## config.mk

```make
export PLATFORM = asap7
export DESIGN_NAME = pc_sequencer
export DESIGN_NICKNAME = d
export VERILOG_FILES = /design/src/rtl/pc_sequencer.sv
export SDC_FILE = /design/constraint.sdc
export NUM_CORES = 1
export LEC_CHECK = 0
export BUFFER_PORTS_ARGS = -buffer_cell BUFx4_ASAP7_75t_R
export CAP_MARGIN = 20
export CORE_ASPECT_RATIO = 1.25
export CORE_MARGIN = 1
export CORE_UTILIZATION = 54
export CORNER = TC
export DETAILED_ROUTE_END_ITERATION = 10
export PLACE_DENSITY_LB_ADDON = 0.2
export SLEW_MARGIN = 20
export SYNTH_ARGS = -nofsm -noshare
export SYNTH_HDL_FRONTEND = slang
export SYNTH_SLANG_ARGS = --single-unit
```

## constraint.sdc

```tcl
# times in ps, capacitances in fF
create_clock -name clk -period 480 [get_ports clk]
set_clock_uncertainty 20 [all_clocks]
set_input_delay 48 -clock clk [delete_from_list [all_inputs] [get_ports clk]]
set_output_delay 48 -clock clk [all_outputs]
set_load 5 [all_outputs]
```

## src/rtl/pc_sequencer.sv

```systemverilog
// pc_sequencer: program-counter sequencer for the single-cycle core.
// It holds the current fetch address. Each cycle the PC does one of these:
// advance by STEP, take a branch/jump redirect, return through an optional
// return-address stack (RAS), stall, or halt.
//
// Optional feature macro: PC_SEQ_RAS_EN. When it is defined, a RAS of
// RAS_DEPTH entries is built. When it is undefined, call and ret are
// ignored, ras_empty is tied to 1 and the RAS flags are tied to 0.
//
// Ports:
//   clk, reset        rising-edge clock, synchronous active-high reset
//   stall             hold the PC this cycle
//   halt              enter HALTED (only from RUN, and only when not stalled)
//   branch_valid      redirect to branch_target (also resumes from HALTED)
//   branch_target     redirect address, used unmasked
//   call              qualifies a branch as a call (pushes cur_pc+STEP)
//   ret               return to the RAS top
//   cur_pc            registered current PC
//   next_pc           combinational value cur_pc takes at the next edge
//   halted            registered, high in HALTED
//   ras_empty         registered, RAS holds no entries
//   ras_overflow      registered pulse: a push discarded the oldest entry
//   ras_underflow     registered pulse: ret with an empty RAS
module pc_sequencer #(
  parameter int               WIDTH        = 32,
  parameter logic [WIDTH-1:0] RESET_VECTOR = '0,
  parameter int               STEP         = 4,
  parameter int               RAS_DEPTH    = 4
) (
  input  logic             clk,
  input  logic             reset,
  input  logic             stall,
  input  logic             halt,
  input  logic             branch_valid,
  input  logic [WIDTH-1:0] branch_target,
  input  logic             call,
  input  logic             ret,
  output logic [WIDTH-1:0] cur_pc,
  output logic [WIDTH-1:0] next_pc,
  output logic             halted,
  output logic             ras_empty,
  output logic             ras_overflow,
  output logic             ras_underflow
);

  localparam logic [WIDTH-1:0] STEP_W = WIDTH'(STEP);

  typedef enum logic [0:0] {RUN = 1'b0, HALTED = 1'b1} state_e;

  state_e           state_q, state_d;
  logic [WIDTH-1:0] pc_q, pc_d;
  logic [WIDTH-1:0] pc_inc;
  logic             push, pop;
  logic             ovf_d, unf_d;

`ifdef PC_SEQ_RAS_EN
  localparam int PW = (RAS_DEPTH > 1) ? $clog2(RAS_DEPTH) : 1;
  localparam int CW = $clog2(RAS_DEPTH + 1);

  // The stack is a circular buffer. wr_ptr points at the next free slot.
  // When the stack is full, that slot holds the oldest entry, so a push
  // overwrites the oldest entry without any extra logic.
  logic [RAS_DEPTH-1:0][WIDTH-1:0] ras_q, ras_d;
  logic [PW-1:0]                   wr_ptr_q, wr_ptr_d, top_idx, ptr_inc;
  logic [CW-1:0]                   cnt_q, cnt_d;
  logic                            empty_q, empty_d;
  logic                            ovf_q, unf_q;
  logic [WIDTH-1:0]                ras_top;

  assign top_idx = (wr_ptr_q == '0) ? PW'(RAS_DEPTH - 1) : wr_ptr_q - 1'b1;
  assign ptr_inc = (wr_ptr_q == PW'(RAS_DEPTH - 1)) ? '0 : wr_ptr_q + 1'b1;
  assign ras_top = ras_q[top_idx];
`endif

  assign pc_inc = pc_q + STEP_W;

  always_comb begin
    pc_d    = pc_inc;
    state_d = state_q;
    push    = 1'b0;
    pop     = 1'b0;
    ovf_d   = 1'b0;
    unf_d   = 1'b0;
    case (state_q)
      RUN: begin
        if (stall) begin
          pc_d = pc_q;
        end else begin
          if (halt) state_d = HALTED;
`ifdef PC_SEQ_RAS_EN
          push = branch_valid & call;
          if (ret && !empty_q) begin
            pc_d = ras_top;
            pop  = 1'b1;
          end else begin
            unf_d = ret;
            if (branch_valid) pc_d = branch_target;
          end
`else
          if (branch_valid) pc_d = branch_target;
`endif
        end
      end
      HALTED: begin
        // Only a redirect leaves HALTED. All other requests are ignored.
        if (branch_valid) begin
          pc_d    = branch_target;
          state_d = RUN;
        end else begin
          pc_d = pc_q;
        end
      end
      default: begin
        pc_d    = RESET_VECTOR;
        state_d = RUN;
      end
    endcase
  end

`ifdef PC_SEQ_RAS_EN
  always_comb begin
    ras_d    = ras_q;
    wr_ptr_d = wr_ptr_q;
    cnt_d    = cnt_q;
    if (push && pop) begin
      // Tail call: the pushed return address replaces the popped slot.
      ras_d[top_idx] = pc_inc;
    end else if (push) begin
      ras_d[wr_ptr_q] = pc_inc;
      wr_ptr_d        = ptr_inc;
      if (cnt_q != CW'(RAS_DEPTH)) cnt_d = cnt_q + 1'b1;
    end else if (pop) begin
      wr_ptr_d = top_idx;
      cnt_d    = cnt_q - 1'b1;
    end
    empty_d = (cnt_d == '0);
  end

  // Stack data needs no reset. The pointer and count make stale entries
  // unreachable.
  always_ff @(posedge clk) ras_q <= ras_d;

  always_ff @(posedge clk) begin
    if (reset) begin
      wr_ptr_q <= '0;
      cnt_q    <= '0;
      empty_q  <= 1'b1;
      ovf_q    <= 1'b0;
      unf_q    <= 1'b0;
    end else begin
      wr_ptr_q <= wr_ptr_d;
      cnt_q    <= cnt_d;
      empty_q  <= empty_d;
      ovf_q    <= push & ~pop & (cnt_q == CW'(RAS_DEPTH));
      unf_q    <= unf_d;
    end
  end

  assign ras_empty     = empty_q;
  assign ras_overflow  = ovf_q;
  assign ras_underflow = unf_q;
`else
  logic unused_ras;
  assign unused_ras    = ^{call, ret, push, pop, ovf_d, unf_d};
  assign ras_empty     = 1'b1;
  assign ras_overflow  = 1'b0;
  assign ras_underflow = 1'b0;
`endif

  always_ff @(posedge clk) begin
    if (reset) begin
      state_q <= RUN;
      pc_q    <= RESET_VECTOR;
    end else begin
      state_q <= state_d;
      pc_q    <= pc_d;
    end
  end

  assign cur_pc  = pc_q;
  assign next_pc = reset ? RESET_VECTOR : pc_d;
  assign halted  = (state_q == HALTED);

endmodule

```

==> results.cfg, run 1 <==
[synthesis]
synth_commonest_cells = 52 x INVx1, 33 x DFFHQNx1, 19 x OR3x1
synthCells = 287
yosysWarnings = 1
synthXorXnorAreaFrac_pct = 6.313
yosysTopAreaCellShare_pct = 29.14
synth_ff_type = DFFHQNx1
synth_compound_area_share_pct = 29.54
synthSimpleGateAreaFrac_pct = 23.13
synth_cell_types = 27
syn_area_per_cell_sq_um = 0.1151
ys_ff_latch = 33
synth_comb_area_leader = compound AO/OA/AOI/OAI gates
yosys.cell_count.top_type = INVx1
netlist_area_sq_um = 33.02
async_reset_ff_share_pct = 0
yosysTopAreaCell = DFFHQNx1
yosys-top-cells-area = DFFHQNx1 29%, INVx1 6.9%, XNOR2x2 6.3%
yosysSeqAreaShare_pct = 29.14
synthAdderAreaFrac_pct = 0

[critical_path]
worstPathArrival_ps = 395
crit_chain = OR5x2 -> OR4x1 -> OR3x1 -> OA211x2 -> AOI211x1 -> BUFx4
critPathMaxStageDelay_ps = 76
startpoint_type = flip-flop
reg2reg_slack_ps = 136
cp.depth = 6
cp-startpoint = cur_pc[3]
crit_family = simple AND/OR/NAND/NOR gates
endpoint = next_pc[23]
cpMaxStageDelayCell = DFFHQNx2
path_class = reg -> out
r2r-end = cur_pc[23]
ff2ff_path_depth = 5
cp.buffers_inverters = 1
endpoint_kind = output port
crit_fanout = 7
required_ps = 412
r2r_start = cur_pc[3]

[power]
intPower_uw = 150.2
switching_share_pct = 36.41
power_density_nw_per_um2 = 5285
max-vdd-ir-drop_mv = 1.325
leakagePower_nw = 41.25
net-switching-power_uw = 86.01
combinationalPowerShare_pct = 39.9
fin_total_pwr_uw = 236.2
clock_power_share_pct = 18.6
p_seq_share_pct = 41.5

[cells_and_area]
register_area_sq_um = 9.637
nFillCells = 361
drive_gt1_share_pct = 44.36
stdcell_count = 445
area_growth_pct = 35.36
fin_nets = 420
finalInstanceArea_sq_um = 44.70
multi_input_area_sq_um = 19.49
final_util_pct = 74.27
antennaDiodeCount = 0

[clocking]
cts_buffer_depth = 2
insertion_delay_ps = 52
cts_tree = built
clkTransAtPathRegs_ps = 32
tritoncts.num_buffers = 5
clkSinkCount = 33
h-tree-depth = 2
cts-root-buf = BUFx2

[floorplanning]
coreArea_sq_um = 60.19
die_h_um = 10.74
pin_count = 107
die_area_sq_um = 96.62
dieWidth_um = 8.994
start_util_pct = 54.87
fp-row-count = 32

[sta]
setup_tns_ps = 0
slew_violations = 0
setup_viol = 0
finalCritPeriodShare_pct = 96.55
layout_setup_ws_ps = 16.55
fmax_mhz = 2158
timing.hold.ws_ps = 6.367
slew_headroom_pct = 55.71
max_slew.worst_pin.slew_ps = 141.7
fin_crit_ps = 463.5
hold_viol = 0
rsz0062_at_grt = no

[placed_design]
io_buffers = 101
dp_hpwl_um = 644.1
gp_congestion = 0.5484
place_area_sq_um = 43.86
placed_cells = 435
dpl_worst_slack_ps = 71.01

[global_routing]
grt_remaining_overflow = 0
grt_pass1_wl_mm = 1.320
grtUsageTotal_pct = 10.75
grt_max_degree = 27
grt_pass1_vias = 2956

[drt]
drt_pass1_iterations = 4
dr_wl_m4_um = 110
drt-initial-drc-count = 74
wl_um = 845
ant_nets = 0
wl_m3_um = 405
via_count = 3104
viasPerCell = 6.975
wl_m2_um = 272
drc = 0
wl_per_cell_um = 1.899

[job]
drv_cap = 0

[min_path]
hp-class = in -> reg

[run_status]
outcome = finished, final reports clean
-- routing by layer --
metal	vias up	track usage [%]	share of wire, %
M1	1182	-	-
M2	1605	21.19	32
M3	260	21.40	48
M4	57	5.378	13
M5	0	4.758	6.6
M6	0	0	0
M7	-	0	0
-- timing repair --
action                     4_1_cts  5_1_grt
hold buffers                     0        0
resized for setup                0        2
setup endpoints to repair        0        1
hold endpoints to repair         0        0
setup buffers                    0        3
-- sequential cells by signal, summed over array words and instances, names as in the netlist --
name / flops
halted: 1
cur_pc: 32
-- cell usage in the layout (no fill, tap or decap), drive strengths merged --
cell type | netlist | routed
BUF | 20 | 113
INV | 52 | 52
DFFHQN | 33 | 33
OR3 | 19 | 19
OR4 | 16 | 16
OA21 | 15 | 15
XNOR2 | 13 | 13
AO21 | 13 | 13
AO221 | 12 | 12
OA211 | 12 | 12
AND3 | 11 | 11
NAND2 | 10 | 10
OAI21 | 10 | 10
NOR2 | 9 | 9
AOI21 | 9 | 9
AO32 | 8 | 8
AND2 | 7 | 7
OR2 | 7 | 7
AOI211 | 3 | 3
AO22 | 2 | 2
TIELO | 1 | 2
OR5 | 2 | 2
AND4 | 1 | 1
NOR3 | 1 | 1
TIEHI | 1 | 1
-- how the worst min path moves through the flow --
stage,startpoint,to,depth (start not counted)
6_report,branch_target[11],cur_pc[11],3
3_5_place_dp,cur_pc[30],cur_pc[31],2
5_1_grt,branch_target[11],cur_pc[11],3
4_1_cts,branch_target[11],cur_pc[11],3
2_1_floorplan,halt,halted,2
3_3_place_gp,cur_pc[26],cur_pc[26],2
-- layout make-up --
cell class | instances | share of cell area [%]
clock buffers | 7 | 1.239
inverters | 52 | 5.088
multi-input cells | 180 | 43.61
flip-flops and latches | 33 | 21.56
well taps | 64 | 4.175
tie cells | 3 | 0.2935
repair buffers | 106 | 24.04
-- kinds of logic (layout without fill, tap and decap cells) --
| kind of cell | Yosys count | in the layout |
|---|---|---|
| compound gates | 84 | 84 |
| simple gates | 83 | 83 |
| buf+inv | 72 | 165 |
| xor+xnor | 13 | 13 |
| flops | 33 | 33 |
| other cells | 2 | 3 |
-- power groups by stage --
stage               Sequential [mW]  Combinational [mW]  Clock [mW]
finish                       0.0981              0.0943      0.0438
global route                 0.0987              0.0977      0.0462
CTS                          0.0981              0.0935      0.0441
detailed placement            0.102              0.0933           0
global placement              0.101              0.0929           0
floorplan                    0.0993              0.0630           0
-- worst reg2reg max path, stage delays in order, from the launching register on --
cell	delay (ps)
DFFHQNx2	76
OR5x2	74
OR4x1	56
OR3x1	47
OA211x2	38
AOI211x1	19
Note: power is estimated with default switching activity, not from simulation.
==> run 2, diff against run 1 <==
- CAP_MARGIN: 20 -> 10
- MAX_ROUTING_LAYER: default -> M5
==> results.cfg, run 2 (synthesis gave the netlist of run 1 again) <==
[sta]
fin_crit_ps = 462.6
max_slew.worst_pin.slew_ps = 140.5
rsz0062_at_grt = no
hold_viol = 0
slew_violations = 0
slew_headroom_pct = 56.09
finalCritPeriodShare_pct = 96.37
fmax_mhz = 2162
setup_viol = 0
setup_tns_ps = 0

[floorplanning]
die_h_um = 10.74
dieWidth_um = 8.994
coreArea_sq_um = 60.19
die_area_sq_um = 96.62
fp-row-count = 32
pin_count = 107
start_util_pct = 54.87

[global_routing]
grt_pass1_wl_mm = 1.331
grt_remaining_overflow = 0
grt_max_degree = 27
grt_pass1_vias = 2938
grtUsageTotal_pct = 14.08

[cells_and_area]
final_util_pct = 74.69
antennaDiodeCount = 0
mostFrequentLayoutCells = 101 x BUFx4, 52 x INVx1, 32 x DFFHQNx1
mostFrequentLayoutCell = BUFx4
nFillCells = 341
largest_reg_flops = 32
drive_gt1_share_pct = 44.50
fin_nets = 420
area_growth_pct = 36.11

[clocking]
clkTransAtPathRegs_ps = 33
cts_buffer_depth = 2
cts_tree = built
h-tree-depth = 2
clkSinkCount = 33
insertion_delay_ps = 54
tritoncts.num_buffers = 5
cts-root-buf = BUFx2

[drt]
drc = 0
wl_per_cell_um = 1.888
via_count = 3052
wl_m3_um = 398
wl_m2_um = 291
viasPerCell = 6.843
wl_um = 842
dr_wl_m4_um = 97
ant_nets = 0
drt_pass1_iterations = 4
drt-initial-drc-count = 85

[min_path]
hold_path_startpoint = branch_target[11]
hp-class = in -> reg

[power]
leakagePower_nw = 41.63
power_density_nw_per_um2 = 5539
max-vdd-ir-drop_mv = 1.327

[critical_path]
endpoint_kind = output port
crit_fanout = 7
path_class = reg -> out
r2r_start = cur_pc[3]
cp-startpoint = cur_pc[3]
worstPathArrival_ps = 395
required_ps = 412
startpoint_type = flip-flop

[placed_design]
gp_congestion = 0.5626
dp_hpwl_um = 640
io_buffers = 101

[job]
drv_cap = 0

[run_status]
outcome = finished, final reports clean
==> run 2: changes by cell type in the layout (fill, tap and decap cells not counted) <==
cell    previous run  this run
BUFx4f             1         2
BUFx2              6         5
BUFx10             0         1
==> run 2: per-layer routing <==
metal / track usage [%] / up-vias / share of wire [%]
M5: 4.622 / 0 / 6.5
M7: - / - / 0
M2: 22.58 / 1564 / 35
M1: - / 1183 / -
M3: 21.30 / 251 / 47
M6: - / 0 / 0
M4: 4.285 / 54 / 12
==> run 2: area by class of cell <==
class	instances	area, sq um	area share, %
repair buffers	106	10.75	23.91
tie cells	3	0.1312	0.2919
well taps	64	1.866	4.152
inverters	52	2.274	5.060
multi-input cells	180	19.49	43.37
clock buffers	8	0.8019	1.784
flip-flops and latches	33	9.637	21.44
==> run 2: where the power goes <==
group          switching, mW  total, mW  internal (mW)
clock network         0.0299     0.0567         0.0268
registers            0.00906     0.0981         0.0890
logic                 0.0495     0.0942         0.0447
==> run 2: repair_timing <==
action | 4_1_cts | 5_1_grt
resized for setup | 0 | 2
endpoints found under the setup margin | 0 | 1
setup buffers | 0 | 3
hold buffers | 0 | 0
hold endpoints to repair | 0 | 0
==> run 2: final timing paths <==
path                 end  slack [ps]  depth (start not counted)
max reg2reg   cur_pc[23]         139                          5
max          next_pc[23]          17                          6
min           cur_pc[11]           4                          3
min reg2reg   cur_pc[31]          60                          2
==> run 2: critical path, stage by stage, from the launching register on <==
cell      delay (ps)
DFFHQNx2          76
OR5x2             73
OR4x1             54
OR3x1             45
OA211x2           38
AOI211x1          18
BUFx4             34
==> run 2: stage by stage <==
step           area, sq um  total power, mW  hold WS (ps)  setup slack [ps]  cells
5_1_grt              44.95           0.2552         1.647             5.876    446
4_1_cts              44.66           0.2483         3.512             8.403    443
3_5_place_dp         43.86           0.1948         60.21             73.13    435
6_report             44.95           0.2490         3.585             17.40    446
3_3_place_gp         43.86           0.1942         58.94             74.19    435
2_1_floorplan        33.07           0.1623         52.70             101.3    288
==> run 3, diff against run 2 <==
- CORE_UTILIZATION: 54 -> 40
==> results.cfg, run 3 (synthesis gave the netlist of run 1 again) <==
[global_routing]
grt_max_degree = 27
grt_pass1_wl_mm = 1.405
grt_pass1_vias = 2982
grt_remaining_overflow = 0
grtUsageTotal_pct = 11.71

[cells_and_area]
largest_reg_flops = 32
multi_input_area_sq_um = 19.49
drive_gt1_share_pct = 44.36
final_util_pct = 55.80
area_growth_pct = 36.73
mostFrequentLayoutCell = BUFx4
register_area_sq_um = 9.637
mostFrequentLayoutCells = 101 x BUFx4, 52 x INVx1, 32 x DFFHQNx1
nFillCells = 533
fin_nets = 419
antennaDiodeCount = 0

[drt]
top_layer_used = M5
drt_pass1_iterations = 4
drt-initial-drc-count = 75
ant_nets = 0
dr_wl_m4_um = 90
drc = 0
wl_um = 906
wl_m2_um = 343
wl_m3_um = 422
wl_per_cell_um = 1.991
viasPerCell = 6.809
via_count = 3098

[floorplanning]
pin_count = 107
fp-row-count = 37
coreArea_sq_um = 80.92
die_area_sq_um = 123.1
die_h_um = 12.16
start_util_pct = 40.81
dieWidth_um = 10.13

[clocking]
clkSinkCount = 33
clkTransAtPathRegs_ps = 33
insertion_delay_ps = 54
cts_buffer_depth = 2
h-tree-depth = 2
cts-root-buf = BUFx2
cts_tree = built
tritoncts.num_buffers = 5

[critical_path]
worstPathArrival_ps = 393
path_class = reg -> out
crit_fanout = 7
endpoint_kind = output port
required_ps = 412
startpoint_type = flip-flop

[sta]
rsz0062_at_grt = no
fmax_mhz = 2167
finalCritPeriodShare_pct = 96.14
setup_tns_ps = 0
hold_viol = 0
slew_headroom_pct = 55.14
setup_viol = 0
slew_violations = 0
fin_crit_ps = 461.5
max_slew.worst_pin.slew_ps = 143.6

[power]
net-switching-power_uw = 88.90
switching_share_pct = 35.68
p_seq_share_pct = 39.3
clock_power_share_pct = 22.9
leakagePower_nw = 41.48
intPower_uw = 160.2
power_density_nw_per_um2 = 5518
combinationalPowerShare_pct = 37.8
max-vdd-ir-drop_mv = 1.223

[job]
drv_cap = 0

[min_path]
hp-class = in -> reg

[placed_design]
gp_congestion = 0.5722
io_buffers = 101
dp_hpwl_um = 683.5

[run_status]
outcome = finished, final reports clean
-- run 3: cell count changes in the layout (fill, tap and decap cells not counted) --
| cell | before | now |
|---|---|---|
| BUFx3 | 5 | 4 |
-- run 3: area by class of cell --
cell class / instances / share of cell area (%)
Clock buffer: 8 / 1.776
Inverter: 52 / 5.037
Timing Repair Buffer: 105 / 23.60
Tap cell: 74 / 4.779
Tie cell: 3 / 0.2906
Multi-Input combinational cell: 180 / 43.17
Sequential cell: 33 / 21.34
-- run 3: worst paths after layout --
check | cells past startpoint | slack [ps] | end | startpoint
hold reg to reg | 2 | 60 | cur_pc[31] | cur_pc[30]
setup / recovery | 6 | 19 | next_pc[23] | cur_pc[4]
setup reg to reg | 5 | 141 | cur_pc[23] | cur_pc[4]
hold / removal | 3 | 3 | cur_pc[11] | branch_target[11]
-- run 3: stage by stage --
step	hold WS, ps	cells	setup slack [ps]	total power, mW	instance area, sq um
after floorplan	52.70	288	101.3	0.1623	33.07
after global placement	59.50	445	72.60	0.1949	44.15
after detailed placement	60.77	445	70.88	0.1953	44.15
after CTS	2.482	453	6.275	0.2496	44.95
after global routing	1.224	455	5.099	0.2565	45.15
final	3.212	455	18.51	0.2492	45.15
-- run 3: power groups by stage --
stage | clock network [mW] | registers [mW] | logic, mW
global placement | 0 | 0.101 | 0.0935
global route | 0.0600 | 0.0986 | 0.0978
detailed placement | 0 | 0.102 | 0.0937
floorplan | 0 | 0.0993 | 0.0630
finish | 0.0570 | 0.0979 | 0.0943
CTS | 0.0575 | 0.0980 | 0.0940
-- run 3: routing by layer --
layer,vias up,global-route usage (%)
M2,1657,19.86
M4,55,3.137
M7,-,-
M6,0,-
M5,0,3.550
M1,1181,-
M3,205,17.45
-- run 3: worst max-delay path, stage by stage (launching register included) --
cell      delay [ps]
DFFHQNx1          72
OR5x2             75
OR4x1             54
OR3x1             46
OA211x2           38
AOI211x1          18
BUFx4             34
-- run 3: repair_timing --
| item | CTS | global route |
|---|---|---|
| setup buffers | 0 | 2 |
| setup endpoints to repair | 0 | 1 |
| hold buffers | 0 | 0 |
| resized for setup | 0 | 2 |
| endpoints found under the hold margin | 0 | 0 |
